**src/rtl/pool_stream_ctrl.sv**
```systemverilog
// rtl/pool_stream_ctrl.sv - raster-order read sequencer feeding a 2x2/stride-2 maxpool stage
// Defining POOL_WDOG_EN adds a WAIT_POOL watchdog that sets the sticky err flag.
module pool_stream_ctrl #(
    parameter int IN_W     = 28,
    parameter int IN_H     = 28,
    parameter int ADDR_W   = 10,
    parameter int RD_LAT   = 1,
    parameter int WDOG_CYC = 256
) (
    input  logic                                clk,
    input  logic                                rst,
    input  logic                                start,
    input  logic [ADDR_W-1:0]                   base_addr,
    input  logic                                hold,
    output logic                                rd_en,
    output logic [ADDR_W-1:0]                   rd_addr,
    output logic                                pool_in_valid,
    input  logic                                pool_out_valid,
    output logic                                busy,
    output logic                                done,
    output logic [$clog2(IN_W*IN_H/4+1)-1:0]    pooled_cnt,
    output logic                                err
);
    localparam int CNT_W  = $clog2(IN_W*IN_H/4+1);
    localparam int COL_W  = $clog2(IN_W);
    localparam int ROW_W  = $clog2(IN_H+1);
    localparam int PAIR_W = $clog2(IN_W/2+1);

    typedef enum logic [1:0] {S_IDLE, S_FEED, S_WAIT, S_DONE} state_t;

    state_t              state_q, state_d;
    logic [ADDR_W-1:0]   addr_q, addr_d;
    logic [COL_W-1:0]    col_q, col_d;
    logic [ROW_W-1:0]    row_q, row_d;
    logic [PAIR_W-1:0]   pair_q, pair_d;
    logic [CNT_W-1:0]    pooled_q, pooled_d;
    logic [RD_LAT-1:0]   lat_q, lat_d;

    logic feed_go, last_col, count_pulse, pair_full, accept, wdog_hit;

    assign accept      = (state_q == S_IDLE) && start;
    assign feed_go     = (state_q == S_FEED) && !hold;
    assign last_col    = (col_q == COL_W'(IN_W-1));
    assign count_pulse = pool_out_valid && ((state_q == S_FEED) || (state_q == S_WAIT));
    assign pair_full   = (pair_q == PAIR_W'(IN_W/2));

    always_ff @(posedge clk or posedge rst) begin
        if (rst) state_q <= S_IDLE;
        else     state_q <= state_d;
    end

    always_comb begin
        state_d = state_q;
        unique case (state_q)
            S_IDLE: if (start) state_d = S_FEED;
            // Only the last column of an odd row closes a row pair.
            S_FEED: if (feed_go && last_col && row_q[0]) state_d = S_WAIT;
            S_WAIT: begin
                if (pair_full)     state_d = (row_q == ROW_W'(IN_H)) ? S_DONE : S_FEED;
                else if (wdog_hit) state_d = S_DONE;
            end
            S_DONE: state_d = S_IDLE;
            default: state_d = S_IDLE;
        endcase
    end

    always_comb begin
        rd_en         = feed_go;
        rd_addr       = addr_q;
        pool_in_valid = lat_q[RD_LAT-1];
        busy          = (state_q != S_IDLE);
        done          = (state_q == S_DONE);
        pooled_cnt    = pooled_q;
    end

    always_comb begin
        addr_d   = addr_q;
        col_d    = col_q;
        row_d    = row_q;
        pair_d   = pair_q;
        pooled_d = pooled_q;
        lat_d    = (lat_q << 1) | RD_LAT'(feed_go);
        if (accept) begin
            addr_d   = base_addr;
            col_d    = '0;
            row_d    = '0;
            pair_d   = '0;
            pooled_d = '0;
        end
        if (feed_go) begin
            addr_d = addr_q + ADDR_W'(1);
            if (last_col) begin
                col_d = '0;
                row_d = row_q + ROW_W'(1);
            end else begin
                col_d = col_q + COL_W'(1);
            end
        end
        if (count_pulse) begin
            pair_d   = pair_q + PAIR_W'(1);
            pooled_d = pooled_q + CNT_W'(1);
        end
        // A pulse landing in the release cycle belongs to the next pair.
        if ((state_q == S_WAIT) && pair_full) pair_d = PAIR_W'(count_pulse);
    end

    always_ff @(posedge clk or posedge rst) begin
        if (rst) begin
            addr_q   <= '0;
            col_q    <= '0;
            row_q    <= '0;
            pair_q   <= '0;
            pooled_q <= '0;
            lat_q    <= '0;
        end else begin
            addr_q   <= addr_d;
            col_q    <= col_d;
            row_q    <= row_d;
            pair_q   <= pair_d;
            pooled_q <= pooled_d;
            lat_q    <= lat_d;
        end
    end

`ifdef POOL_WDOG_EN
    localparam int WD_W = $clog2(WDOG_CYC+1);

    logic [WD_W-1:0] wdog_q, wdog_d;
    logic            err_q, err_d;

    assign wdog_hit = (state_q == S_WAIT) && !pair_full && (wdog_q == WD_W'(WDOG_CYC-1));
    assign err      = err_q;

    always_comb begin
        wdog_d = (state_q == S_WAIT) ? wdog_q + WD_W'(1) : '0;
        err_d  = err_q;
        if (accept)   err_d = 1'b0;
        if (wdog_hit) err_d = 1'b1;
    end

    always_ff @(posedge clk or posedge rst) begin
        if (rst) begin
            wdog_q <= '0;
            err_q  <= 1'b0;
        end else begin
            wdog_q <= wdog_d;
            err_q  <= err_d;
        end
    end
`else
    assign wdog_hit = 1'b0;
    assign err      = 1'b0;
`endif

endmodule

```
**config.mk**
```make
export PLATFORM = asap7
export DESIGN_NAME = pool_stream_ctrl
export DESIGN_NICKNAME = d
export VERILOG_FILES = /design/src/rtl/pool_stream_ctrl.sv
export SDC_FILE = /design/constraint.sdc
export NUM_CORES = 1
export LEC_CHECK = 0
export BUFFER_PORTS_ARGS = -buffer_cell BUFx2_ASAP7_75t_R
export CAP_MARGIN = 5
export CELL_PAD_IN_SITES_DETAIL_PLACEMENT = 1
export CELL_PAD_IN_SITES_GLOBAL_PLACEMENT = 2
export CORE_UTILIZATION = 38
export CORNER = BC
export DETAILED_ROUTE_END_ITERATION = 7
export GPL_TIMING_DRIVEN = 0
export PLACE_DENSITY_LB_ADDON = 0.05
export SLEW_MARGIN = 15
export SYNTH_ARGS = -nofsm -noshare
export SYNTH_HDL_FRONTEND = slang
export SYNTH_SLANG_ARGS = --single-unit
```
**constraint.sdc**
```tcl
# times in ps, capacitances in fF
create_clock -name clk -period 230 [get_ports clk]
set_input_delay 23 -clock clk [delete_from_list [all_inputs] [get_ports clk]]
set_output_delay 23 -clock clk [all_outputs]
set_load 1 [all_outputs]
```
# Yosys cells after proc, flatten, opt, wreduce, memory -nomap -nowiden
# Index checks and enable logic that the tools add are counted.
totals:
  reg_bits: 35
  elab_cells: 53
classes:
  add_sub_neg: 5
  eq_ne: 9
  muxes: 18
  reduce_logical: 14
op_table:
  columns: ["op", "count"]
  rows:
  - ["5-bit 2-to-1 mux", 6]
  - ["10-bit 2-to-1 mux", 2]
  - ["8-bit 2-to-1 mux", 2]
  - ["4-bit 2-to-1 mux", 3]
  - ["10-bit by 1-bit adder with 10-bit output, second input constant", 1]
  - ["5-bit by 1-bit adder with 5-bit output, second input constant", 2]
  - ["5-bit == test, second input constant", 2]
  - ["8-bit by 1-bit adder with 8-bit output, second input constant", 1]
  - ["2-bit 2-to-1 mux", 4]
  - ["2-bit case mux with 4 select lines", 1]
  - ["1-bit logical AND", 6]
  - ["2-bit nonzero test", 3]
  - ["4-bit by 1-bit adder with 4-bit output, second input constant", 1]
  - ["2-bit == test, second input constant", 2]
  - ["4-bit == test, second input constant", 1]
  - ["2-bit inequality test, second input constant", 2]
  - ["3-bit AND reduction", 1]
  - ["3-bit nonzero test", 1]
  - ["2-bit by 1-bit == test with 1-bit output, second input constant", 1]
  - ["2-bit zero test", 1]
  - ["2-bit by 1-bit inequality test with 1-bit output, second input constant", 1]
  - ["1-bit zero test", 1]
  - ["1-bit logical OR", 1]

# Logic depth before layout (Yosys ltp)
# Gate-level depths: netlist of run 1.
depth:
  word_depth: 6
  mapped_depth: 8
  mapped_depth_nobuf: 5

# Least setup slack after synthesis of run 1
# No wires, ideal clock.
synth_path:
  path_kind: "register to register"
  start: "register addr_q[0], in the netlist rd_addr[0]"
  end: "register addr_q[6], in the netlist rd_addr[6]"
  setup_time_ps: 14.9
  arrival_time_ps: 165.1
  t_required_ps: 215.1
  slack_ps: 50.1
  stages_incl_launch_ff: 5
  synth_period_minus_slack_ps: 179.9
  path_cell_list: "DFFASRHQNx1 -> OR4x2 -> OR3x4 -> AOI21x1 -> OA222x2"
synth_between:
  elab_chain_len: 2
synth_lines:
  columns: ["item", "line", "text"]
  rows:
  - ["start: declaration", "32", "logic [ADDR_W-1:0] addr_q, addr_d;"]
  - ["start signal: assignment", "116", "addr_q <= addr_d;"]
  - ["10-bit by 1-bit adder with 10-bit output", "91", "addr_d = addr_q + ADDR_W'(1);"]
  - ["10-bit 2-to-1 mux", "90", "if (feed_go) begin"]
# No other way between the ends.
# A chain may end at the register's enable or synchronous reset.

# Final worst setup path of run 1
layout_path:
  start: "register state_q[1]"
  end: "output port rd_en"
layout_between:
  elab_chain_len: 2
layout_lines:
  columns: ["item", "line", "text"]
  rows:
  - ["start: declaration", "31", "state_t state_q, state_d;"]
  - ["start signal: assignment", "49", "else state_q <= state_d;"]
  - ["2-bit by 1-bit == test with 1-bit output", "42", "assign feed_go = (state_q == S_FEED) && !hold;"]
  - ["1-bit logical AND", "42", null]
  - ["end: declaration", "15", "output logic rd_en,"]
# No other way between the ends.

==> results of run 1 <==
==> flip-flops by register name, indices dropped and copies added (netlist names) <==
register,cells
rd_addr,10
pool_in_valid,1
pooled_cnt,8
pair_q,4
state_q,2
col_q,5
row_q,5
==> cells in the final DEF, fill, tap and decap left out, types with 2 or more instances in the layout <==
| cell type | netlist | final |
|---|---|---|
| NOR2x1 | 9 | 9 |
| NAND2x1 | 4 | 4 |
| AO21x2 | 3 | 3 |
| BUFx2 | 3 | 50 |
| AO21x1 | 35 | 35 |
| OR2x2 | 7 | 7 |
| OR4x1 | 5 | 5 |
| OAI21x1 | 4 | 4 |
| BUFx6f | 5 | 5 |
| AND4x1 | 7 | 7 |
| AND3x1 | 8 | 8 |
| AND5x1 | 3 | 3 |
| TIEHIx1 | 1 | 35 |
| OA31x2 | 2 | 2 |
| AO222x2 | 2 | 2 |
| OA211x2 | 2 | 2 |
| INVx1 | 38 | 38 |
| OR2x4 | 2 | 2 |
| OA21x2 | 5 | 5 |
| OR3x1 | 13 | 13 |
| AND2x2 | 11 | 11 |
| AO32x1 | 6 | 6 |
| AOI21x1 | 2 | 2 |
| DFFASRHQNx1 | 35 | 35 |
| OR5x1 | 2 | 2 |
| NAND3x1 | 2 | 2 |
==> where the power goes <==
| group | switching (mW) | internal [mW] | leakage, nW | total, mW |
|---|---|---|---|---|
| sequential | 0.0764 | 0.290 | 3.80 | 0.367 |
| clock | 0.0765 | 0.0781 | 0.598 | 0.155 |
| combinational | 0.227 | 0.244 | 14.6 | 0.471 |
| total | 0.380 | 0.613 | 19.0 | 0.992 |
==> what timing repair did <==
item	4_1_cts	5_1_grt
hold buffers	5	1
hold endpoints to repair	5	1
resized for setup	0	0
==> final cells by class <==
class / instances / area, um^2 / area share (%)
clock buffer: 7 / 0.773 / 2.01
multi-input combinational: 144 / 14.8 / 38.5
inverter: 39 / 1.74 / 4.52
tap: 66 / 1.92 / 5.01
sequential: 35 / 13.3 / 34.5
tie: 36 / 1.57 / 4.10
buffer: 10 / 1.30 / 3.38
timing repair buffer: 42 / 3.06 / 7.97
==> stage by stage <==
| stage | instances | cell area, um^2 |
|---|---|---|
| floorplan | 264 | 32.6 |
| global placement | 366 | 37.2 |
| detailed placement | 366 | 37.2 |
| CTS | 378 | 38.3 |
| global route | 379 | 38.4 |
| finish | 379 | 38.4 |
==> synth_stat cells, types with 2 or more instances <==
cell and number:
OR2x4 2, DFFASRHQNx1 35, BUFx2 3, OAI21x1 4, AND3x1 8, NAND2x1 4
OR3x1 13, AO32x1 6, BUFx6f 5, AOI21x1 2, NOR2x1 9, AND2x2 11
OR2x2 7, AO21x2 3, AND4x1 7, INVx1 38, OA211x2 2, AND5x1 3
OR5x1 2, AO222x2 2, NAND3x1 2, AO21x1 35, OR4x1 5, OA21x2 5
OA31x2 2
==> worst max-delay path by stage <==
stage | depth (start not counted) | endpoint | from | slack, ps
2_1_floorplan | 4 | rd_addr[6] | rd_addr[0] | 50
3_3_place_gp | 6 | col_q[2] | state_q[1] | 42
3_5_place_dp | 6 | col_q[2] | state_q[1] | 42
4_1_cts | 7 | rd_en | state_q[1] | 7
5_1_grt | 7 | rd_en | state_q[1] | 0.2
6_report | 7 | rd_en | state_q[1] | 7
==> cells by family after synthesis <==
family	after synthesis	synth area share (%)
compound gates	66	22.9
xor+xnor	2	1.03
buf+inv	49	9.73
flops	35	42.6
other cells	2	0.281
simple gates	76	23.5
==> critical path, delay by kind of cell, from the launching register on <==
family | cells | cell delay (ps)
simple gates | 1 | 25
flops | 1 | 48
buf+inv | 6 | 86
==> metal layers <==
metal / GRT usage, % / vias up / wire length (um)
M7: 0 / - / 0
M2: 15.3 / 1272 / 271
M1: - / 931 / -
M5: 2.42 / 0 / 28
M3: 13.3 / 84 / 310
M6: 0 / 0 / 0
M4: 1.71 / 27 / 34
==> impl_metrics.py, run 1 <==
metrics = {
    "floorplanning": {
        "row_count": 33,
        "die-height_um": 11.1,
        "core_um2": 80.4,
        "ios": 38,
        "dieArea_um2": 122,
        "initial_core_util_pct": 38.8,
        "fp.dieW_um": 11.1,
    },
    "final_layout": {
        "fillers": 578,
        "area_growth_pct": 23.3,
        "nets": 328,
        "antenna_cells": 0,
        "drive_gt1_share_pct": 31.9,
        "finish.utilization_pct": 47.8,
    },
    "sta": {
        "grt_setup_unrepaired": "false",
        "min_period_ps": 223,
        "hold_viol_final": 0,
        "finalCritPeriodShare_pct": 96.8,
        "setup_viol": 0,
        "max_freq_mhz": 4490,
        "holdWs_ps": 5.08,
        "worstMarginPinSlew_ps": 220,
        "relSlewSlack_pct": 31.3,
        "tns_ps": 0,
        "worst_slack_ps": 7.28,
        "finClkSkew_ps": 2.88,
        "slew_viol_final": 0,
    },
    "global_route": {
        "grt_usage_pct": 6.70,
        "grt_max_degree": 36,
        "grt_pass1_vias": 2272,
        "grt_pass1_wl_um": 1060,
        "grt.overflow.total": 0,
    },
    "clock_network": {
        "clk_path_buf_depth": 2,
        "clk_pin_slew_ps": 24,
        "cts_sinks": 35,
        "htree_levels": 2,
        "postCtsSetupBuffers": 0,
        "cts_buffers": 5,
        "clock_latency_ps": 38,
        "cts_tree": "done",
        "cts_root_buf": "BUFx2",
    },
    "critical_path": {
        "worstSetupStartpointType": "flip-flop",
        "cpMaxStageDelayCell": "DFFASRHQNx1",
        "worstPathArrival_ps": 200,
        "r2r_start": "state_q[1]",
        "crit_required_ps": 207,
        "crit_chain": "INVx1, OR3x1, BUFx6f, INVx3, BUFx6f, BUFx12f, BUFx2",
        "reg2reg_to": "col_q[2]",
        "endpoint_kind": "primary output",
        "reg2reg_slack_ps": 39,
        "cpMostUsedCell": "BUFx6f",
        "worstPathMaxFanout": 11,
        "critPathMaxStageDelay_ps": 48,
        "worst-r2r-cell-count": 6,
        "worst-setup-path-type": "reg -> out",
    },
    "logic_synthesis": {
        "ys_seq_area_share_pct": 42.6,
        "syn_inst": 230,
        "ys_ff_latch": 35,
        "async_reset_ff_share_pct": 100,
        "synth_top_area_share_pct": 42.6,
        "yosys_warnings": 1,
        "synth_top_flop_cell": "DFFASRHQNx1",
        "synthTopCellsByArea": "DFFASRHQNx1 (43%), AO21x1 (9.8%), INVx1 (5.3%), OR3x1 (3.6%), AND2x2 (3.1%)",
        "synth.distinct_cells": 40,
        "avgSynthCellArea_um2": 0.135,
        "syn_area_um2": 31.2,
        "synth_largest_area_cell": "DFFASRHQNx1",
    },
    "pwr": {
        "p_leak_nw": 19.0,
        "total_power_mw": 0.992,
        "powerDensity_mw_per_mm2": 25800,
        "ir_drop_uv": 4220,
    },
    "drt": {
        "totalWireLength_um": 644,
        "ant_nets": 0,
        "vias": 2314,
        "dr.pass1.iters": 4,
        "vias_per_cell": 6.11,
        "routedWlPerCell_um": 1.70,
        "first_iter_violations": 88,
        "drc": 0,
    },
    "min_path": {
        "min_to": "rd_addr[0]",
        "whs_path_depth": 4,
        "worstHoldStart": "base_addr[0]",
        "hold_class": "in -> reg",
    },
    "placement": {
        "dpl.hpwl_um": 478,
        "place_congestion": 0.514,
        "io_buffers": 36,
        "place_ws_ps": 41.8,
    },
    "outcome": {
        "outcome": "completed",
    },
    "flow_run": {
        "cap_violations": 0,
    },
}
No activity file was read; power rests on OpenSTA's default activity.
==> inputs of run 2 (changes only) <==
PLACE_DENSITY = 0.93   (was default)
PLACE_DENSITY_LB_ADDON = default   (was 0.05)
==> run 2 against run 1 <==
Compared with the run above:
- maximum frequency is 0.22% lower
- clock skew is 1.2 ps higher
- worst hold slack worse by 0.81 ps
- sequential share of layout area is 0.14 points lower
- critical endpoint unchanged
- largest power group unchanged
==> impl_metrics.py, run 2 (same netlist as run 1, synthesis figures left out) <==
metrics = {
    "critical_path": {
        "crit_chain": "BUFx6f, OR3x1, BUFx6f, INVx3, BUFx6f, BUFx12f, BUFx2",
        "endpoint_kind": "primary output",
        "worstPathArrival_ps": 200,
        "worst-setup-path-type": "reg -> out",
        "critPathMaxStageDelay_ps": 45,
        "crit_required_ps": 207,
        "worst-r2r-cell-count": 7,
        "reg2reg_to": "col_q[2]",
        "r2r_start": "state_q[1]",
        "worstSetupStartpoint": "state_q[0]",
        "cpMaxStageDelayCell": "DFFASRHQNx1",
        "crit_family": "buffers and inverters",
        "worstPathMaxFanout": 11,
        "cpMostUsedCell": "BUFx6f",
        "cp.depth": 7,
        "reg2reg_slack_ps": 27,
        "cp_num_buf_inv": 6,
        "worstSetupStartpointType": "flip-flop",
        "critPathCapture": "rd_en",
    },
    "floorplanning": {
        "row_count": 33,
        "initial_core_util_pct": 38.8,
        "dieArea_um2": 122,
        "ios": 38,
        "fp.dieW_um": 11.1,
        "core_um2": 80.4,
        "die-height_um": 11.1,
    },
    "pwr": {
        "ir_drop_uv": 4930,
        "powerDensity_mw_per_mm2": 26000,
        "p_leak_nw": 19.2,
        "switching_share_pct": 38.7,
        "total_power_mw": 1.00,
        "p_clk_share_pct": 16.2,
        "comb_power_share_pct": 47.2,
        "p_sw_mw": 0.389,
        "power.internal_mw": 0.615,
        "p_seq_share_pct": 36.7,
    },
    "drt": {
        "ant_nets": 0,
        "totalWireLength_um": 663,
        "dr.pass1.iters": 4,
        "m4_length_um": 27,
        "vias": 2393,
        "routedWlPerCell_um": 1.74,
        "drc": 0,
        "m2_length_um": 274,
        "first_iter_violations": 70,
        "wl_m3_um": 334,
        "vias_per_cell": 6.28,
    },
    "clock_network": {
        "cts.repair.resized": 0,
        "cts_root_buf": "BUFx2",
        "clk_path_buf_depth": 2,
        "cts_sinks": 35,
        "cts_buffers": 5,
        "clk_pin_slew_ps": 26,
        "cts_tree": "done",
        "htree_levels": 2,
        "clock_latency_ps": 39,
    },
    "final_layout": {
        "nets": 329,
        "area_growth_pct": 23.8,
        "largest_reg_flops": 10,
        "layout_commonest_cell": "BUFx2",
        "final_cells": 381,
        "antenna_cells": 0,
        "drive_gt1_share_pct": 32.4,
        "final_cell_mix": "BUFx2 (50), INVx1 (38), AO21x1 (35), DFFASRHQNx1 (35), TIEHIx1 (35)",
        "finish.utilization_pct": 48.0,
    },
    "global_route": {
        "grt_usage_pct": 6.76,
        "grt_pass1_wl_um": 1090,
        "grt.overflow.total": 0,
        "grt_max_degree": 36,
        "grt_pass1_vias": 2425,
    },
    "flow_run": {
        "cap_violations": 0,
    },
    "sta": {
        "tns_ps": 0,
        "hold_viol_final": 0,
        "max_freq_mhz": 4480,
        "relSlewSlack_pct": 29.9,
        "slew_viol_final": 0,
        "finalCritPeriodShare_pct": 97.0,
        "worstMarginPinSlew_ps": 224,
        "finClkSkew_ps": 4.04,
        "min_period_ps": 223,
        "grt_setup_unrepaired": "false",
        "setup_viol": 0,
    },
    "placement": {
        "dp_cells": 366,
        "dpl.hpwl_um": 489,
        "io_buffers": 36,
        "place_congestion": 0.534,
    },
    "min_path": {
        "hold_class": "in -> reg",
        "whs_path_depth": 4,
    },
    "outcome": {
        "outcome": "completed",
    },
}
## run 2: cell types whose count changed in the layout (fill, tap and decap cells not counted), sizes merged
cell / previous run / this run
BUF: 59 / 60
INV: 39 / 40
## run 2: worst min-delay path by stage
stage / startpoint / to / slack, ps
floorplan: base_addr[3] / rd_addr[3] / 29
CTS: base_addr[7] / rd_addr[7] / 0.09
finish: base_addr[0] / rd_addr[0] / 4
detailed placement: base_addr[6] / rd_addr[6] / 42
global placement: base_addr[6] / rd_addr[6] / 42
global route: base_addr[8] / rd_addr[8] / 2
## run 2: what timing repair did
item | 4_1_cts | 5_1_grt
hold buffers | 5 | 1
setup endpoints to repair | 0 | 1
endpoints found under the hold margin | 5 | 1
setup buffers | 0 | 1
## run 2: power groups by stage
stage,Combinational (mW),Clock [mW],Sequential [mW]
floorplan,0.375,0,0.363
global placement,0.468,0,0.372
detailed placement,0.473,0,0.375
CTS,0.476,0.166,0.368
global route,0.498,0.171,0.375
finish,0.474,0.162,0.368
## run 2: tightest hold or removal path, delay by kind of cell
family                 cells  cell delay, ps
AO/OA/AOI/OAI              2              18
buffers and inverters      2              16
## run 2: layer usage
layer | vias to the layer above | GRT usage, % | share of wire, %
M4 | 28 | 1.31 | 4.1
M5 | 0 | 2.18 | 3.9
M1 | 934 | - | -
M7 | - | 0 | 0
M3 | 84 | 14.0 | 50
M6 | 0 | 0 | 0
M2 | 1347 | 15.4 | 41
## run 2: per-stage QoR
stage	instance area [um^2]	hold slack (ps)	setup slack, ps
CTS	38.4	0.0889	5.48
global route	38.6	2.34	0.140
detailed placement	37.2	42.2	41.4
finish	38.6	4.27	6.79
floorplan	32.6	28.6	50.1
global placement	37.2	41.9	42.5
## run 2: cell type report
type,count,area [um^2]
plain buffers,10,1.30
clock buffers,7,0.773
clock inverters,1,0.0729
fillers,557,41.8
inverters,39,1.74
multi-input cells,144,14.8
flip-flops and latches,35,13.3
well taps,66,1.92
tie cells,36,1.57
repair buffers,43,3.15
==> inputs of run 3 (changes only) <==
HOLD_SLACK_MARGIN = 10.0   (was default)
PLACE_DENSITY = default   (was 0.93)
PLACE_DENSITY_LB_ADDON = 0.1   (was default)
RECOVER_POWER = 100   (was default)
==> run 3 against run 2 <==
Compared with the run above:
- register-to-register slack got worse by 6 ps
- clock power decreased by 5%
- routed wire length increased by 3.0%
- final cell count increased by 1.3%
- die area unchanged
- global-route usage increased by 0.090 points
- utilization increased by 0.24 points
- worst hold slack improved by 8.5 ps
- sequential cell count unchanged
- first-iteration DRC count decreased by 16%
- critical endpoint unchanged
- highest routed layer unchanged
==> impl_metrics.py, run 3 (same netlist as run 1, synthesis figures left out) <==
metrics = {
    "critical_path": {
        "cpMostUsedCell": "BUFx6f",
        "endpoint_kind": "primary output",
        "worstPathArrival_ps": 197,
        "critPathCapture": "rd_en",
        "worstPathMaxFanout": 11,
        "reg2reg_to": "col_q[4]",
        "reg2reg_slack_ps": 21,
        "crit_required_ps": 207,
        "r2r_start": "state_q[1]",
        "crit_chain": "BUFx6f, OR3x1, BUFx6f, INVx3, BUFx6f, BUFx12f, BUFx2",
        "critPathMaxStageDelay_ps": 45,
        "worstSetupStartpoint": "state_q[0]",
        "cpMaxStageDelayCell": "DFFASRHQNx1",
        "worstSetupStartpointType": "flip-flop",
        "worst-setup-path-type": "reg -> out",
        "worst-r2r-cell-count": 6,
    },
    "floorplanning": {
        "initial_core_util_pct": 38.8,
        "die-height_um": 11.1,
        "ios": 38,
        "row_count": 33,
        "dieArea_um2": 122,
        "core_um2": 80.4,
        "fp.dieW_um": 11.1,
    },
    "clock_network": {
        "htree_levels": 2,
        "hold_buffers": 10,
        "postCtsSetupBuffers": 0,
        "clk_path_buf_depth": 2,
        "cts_sinks": 35,
        "cts_root_buf": "BUFx2",
        "clk_pin_slew_ps": 24,
        "cts_tree": "done",
        "clock_latency_ps": 38,
        "cts.repair.resized": 0,
        "cts_buffers": 5,
    },
    "drt": {
        "totalWireLength_um": 683,
        "vias_per_cell": 6.26,
        "drc": 0,
        "routedWlPerCell_um": 1.77,
        "vias": 2418,
        "first_iter_violations": 59,
        "ant_nets": 0,
        "m2_length_um": 285,
        "wl_m3_um": 337,
        "m4_length_um": 41,
        "dr.pass1.iters": 2,
    },
    "final_layout": {
        "largest_reg_flops": 10,
        "final_area_um2": 38.8,
        "area_growth_pct": 24.4,
        "final_cell_mix": "BUFx2 (59), INVx1 (38), AO21x1 (35), DFFASRHQNx1 (35), TIEHIx1 (35)",
        "layout_commonest_cell": "BUFx2",
        "nets": 335,
        "antenna_cells": 0,
        "drive_gt1_share_pct": 33.1,
        "fillers": 597,
        "finish.utilization_pct": 48.2,
        "final_cells": 386,
    },
    "placement": {
        "dp_cells": 366,
        "place_congestion": 0.532,
        "dpl-instance-area_um2": 37.2,
        "place_ws_ps": 41.5,
        "dpl.hpwl_um": 498,
        "io_buffers": 36,
    },
    "global_route": {
        "grt_max_degree": 36,
        "grt_pass1_wl_um": 1090,
        "grt_pass1_vias": 2298,
        "grt.overflow.total": 0,
        "grt_usage_pct": 6.85,
    },
    "min_path": {
        "whs_path_depth": 3,
        "hold_class": "in -> reg",
    },
    "pwr": {
        "total_power_mw": 0.994,
        "ir_drop_uv": 4050,
        "p_leak_nw": 18.9,
        "powerDensity_mw_per_mm2": 25600,
    },
    "sta": {
        "tns_ps": 0,
        "finClkSkew_ps": 4.00,
        "setup_viol": 0,
        "worstMarginPinSlew_ps": 222,
        "holdWs_ps": 12.8,
        "slew_viol_final": 0,
        "grt_setup_unrepaired": "false",
        "hold_viol_final": 0,
        "max_freq_mhz": 4550,
        "min_period_ps": 220,
        "finalCritPeriodShare_pct": 95.6,
        "worst_slack_ps": 10.0,
        "relSlewSlack_pct": 30.5,
    },
    "flow_run": {
        "cap_violations": 0,
    },
    "outcome": {
        "outcome": "completed",
    },
}
## run 3: changes by cell type in the layout (fill, tap and decap cells not counted), sizes merged
cell  delta
INV      -1
BUF      +6
## run 3: area by class of cell
type / instances / area, um^2 / area share [%]
Multi-Input combinational cell: 144 / 14.8 / 38.1
Sequential cell: 35 / 13.3 / 34.2
Timing Repair Buffer: 49 / 3.57 / 9.22
Tap cell: 66 / 1.92 / 4.97
Inverter: 39 / 1.74 / 4.48
Tie cell: 36 / 1.57 / 4.06
Buffer: 10 / 1.15 / 2.97
Clock buffer: 7 / 0.773 / 1.99
## run 3: metal layers
| metal | up-vias | global-route usage (%) | share of wire (%) |
|---|---|---|---|
| M7 | - | 0 | 0 |
| M6 | 0 | 0 | 0 |
| M5 | 0 | 1.71 | 2.6 |
| M4 | 25 | 1.74 | 6.0 |
| M3 | 92 | 14.2 | 49 |
| M2 | 1356 | 15.6 | 42 |
| M1 | 945 | - | - |
## run 3: power by group
group	leakage (nW)	total [mW]	switching [mW]	internal, mW
Combinational	14.5	0.472	0.229	0.243
Sequential	3.80	0.367	0.0772	0.290
Clock	0.598	0.154	0.0760	0.0781
Total	18.9	0.994	0.382	0.611
## run 3: how the worst min path moves through the flow
stage	startpoint	to
finish	base_addr[2]	rd_addr[2]
CTS	base_addr[3]	rd_addr[3]
floorplan	base_addr[3]	rd_addr[3]
global route	base_addr[2]	rd_addr[2]
detailed placement	base_addr[9]	rd_addr[9]
global placement	base_addr[9]	rd_addr[9]
## run 3: worst max-delay path: cells and delay by family, from the launching register on
kind,cells,cell delay (ps)
and+or+nand+nor,1,23
buffers and inverters,6,88
DFF,1,45
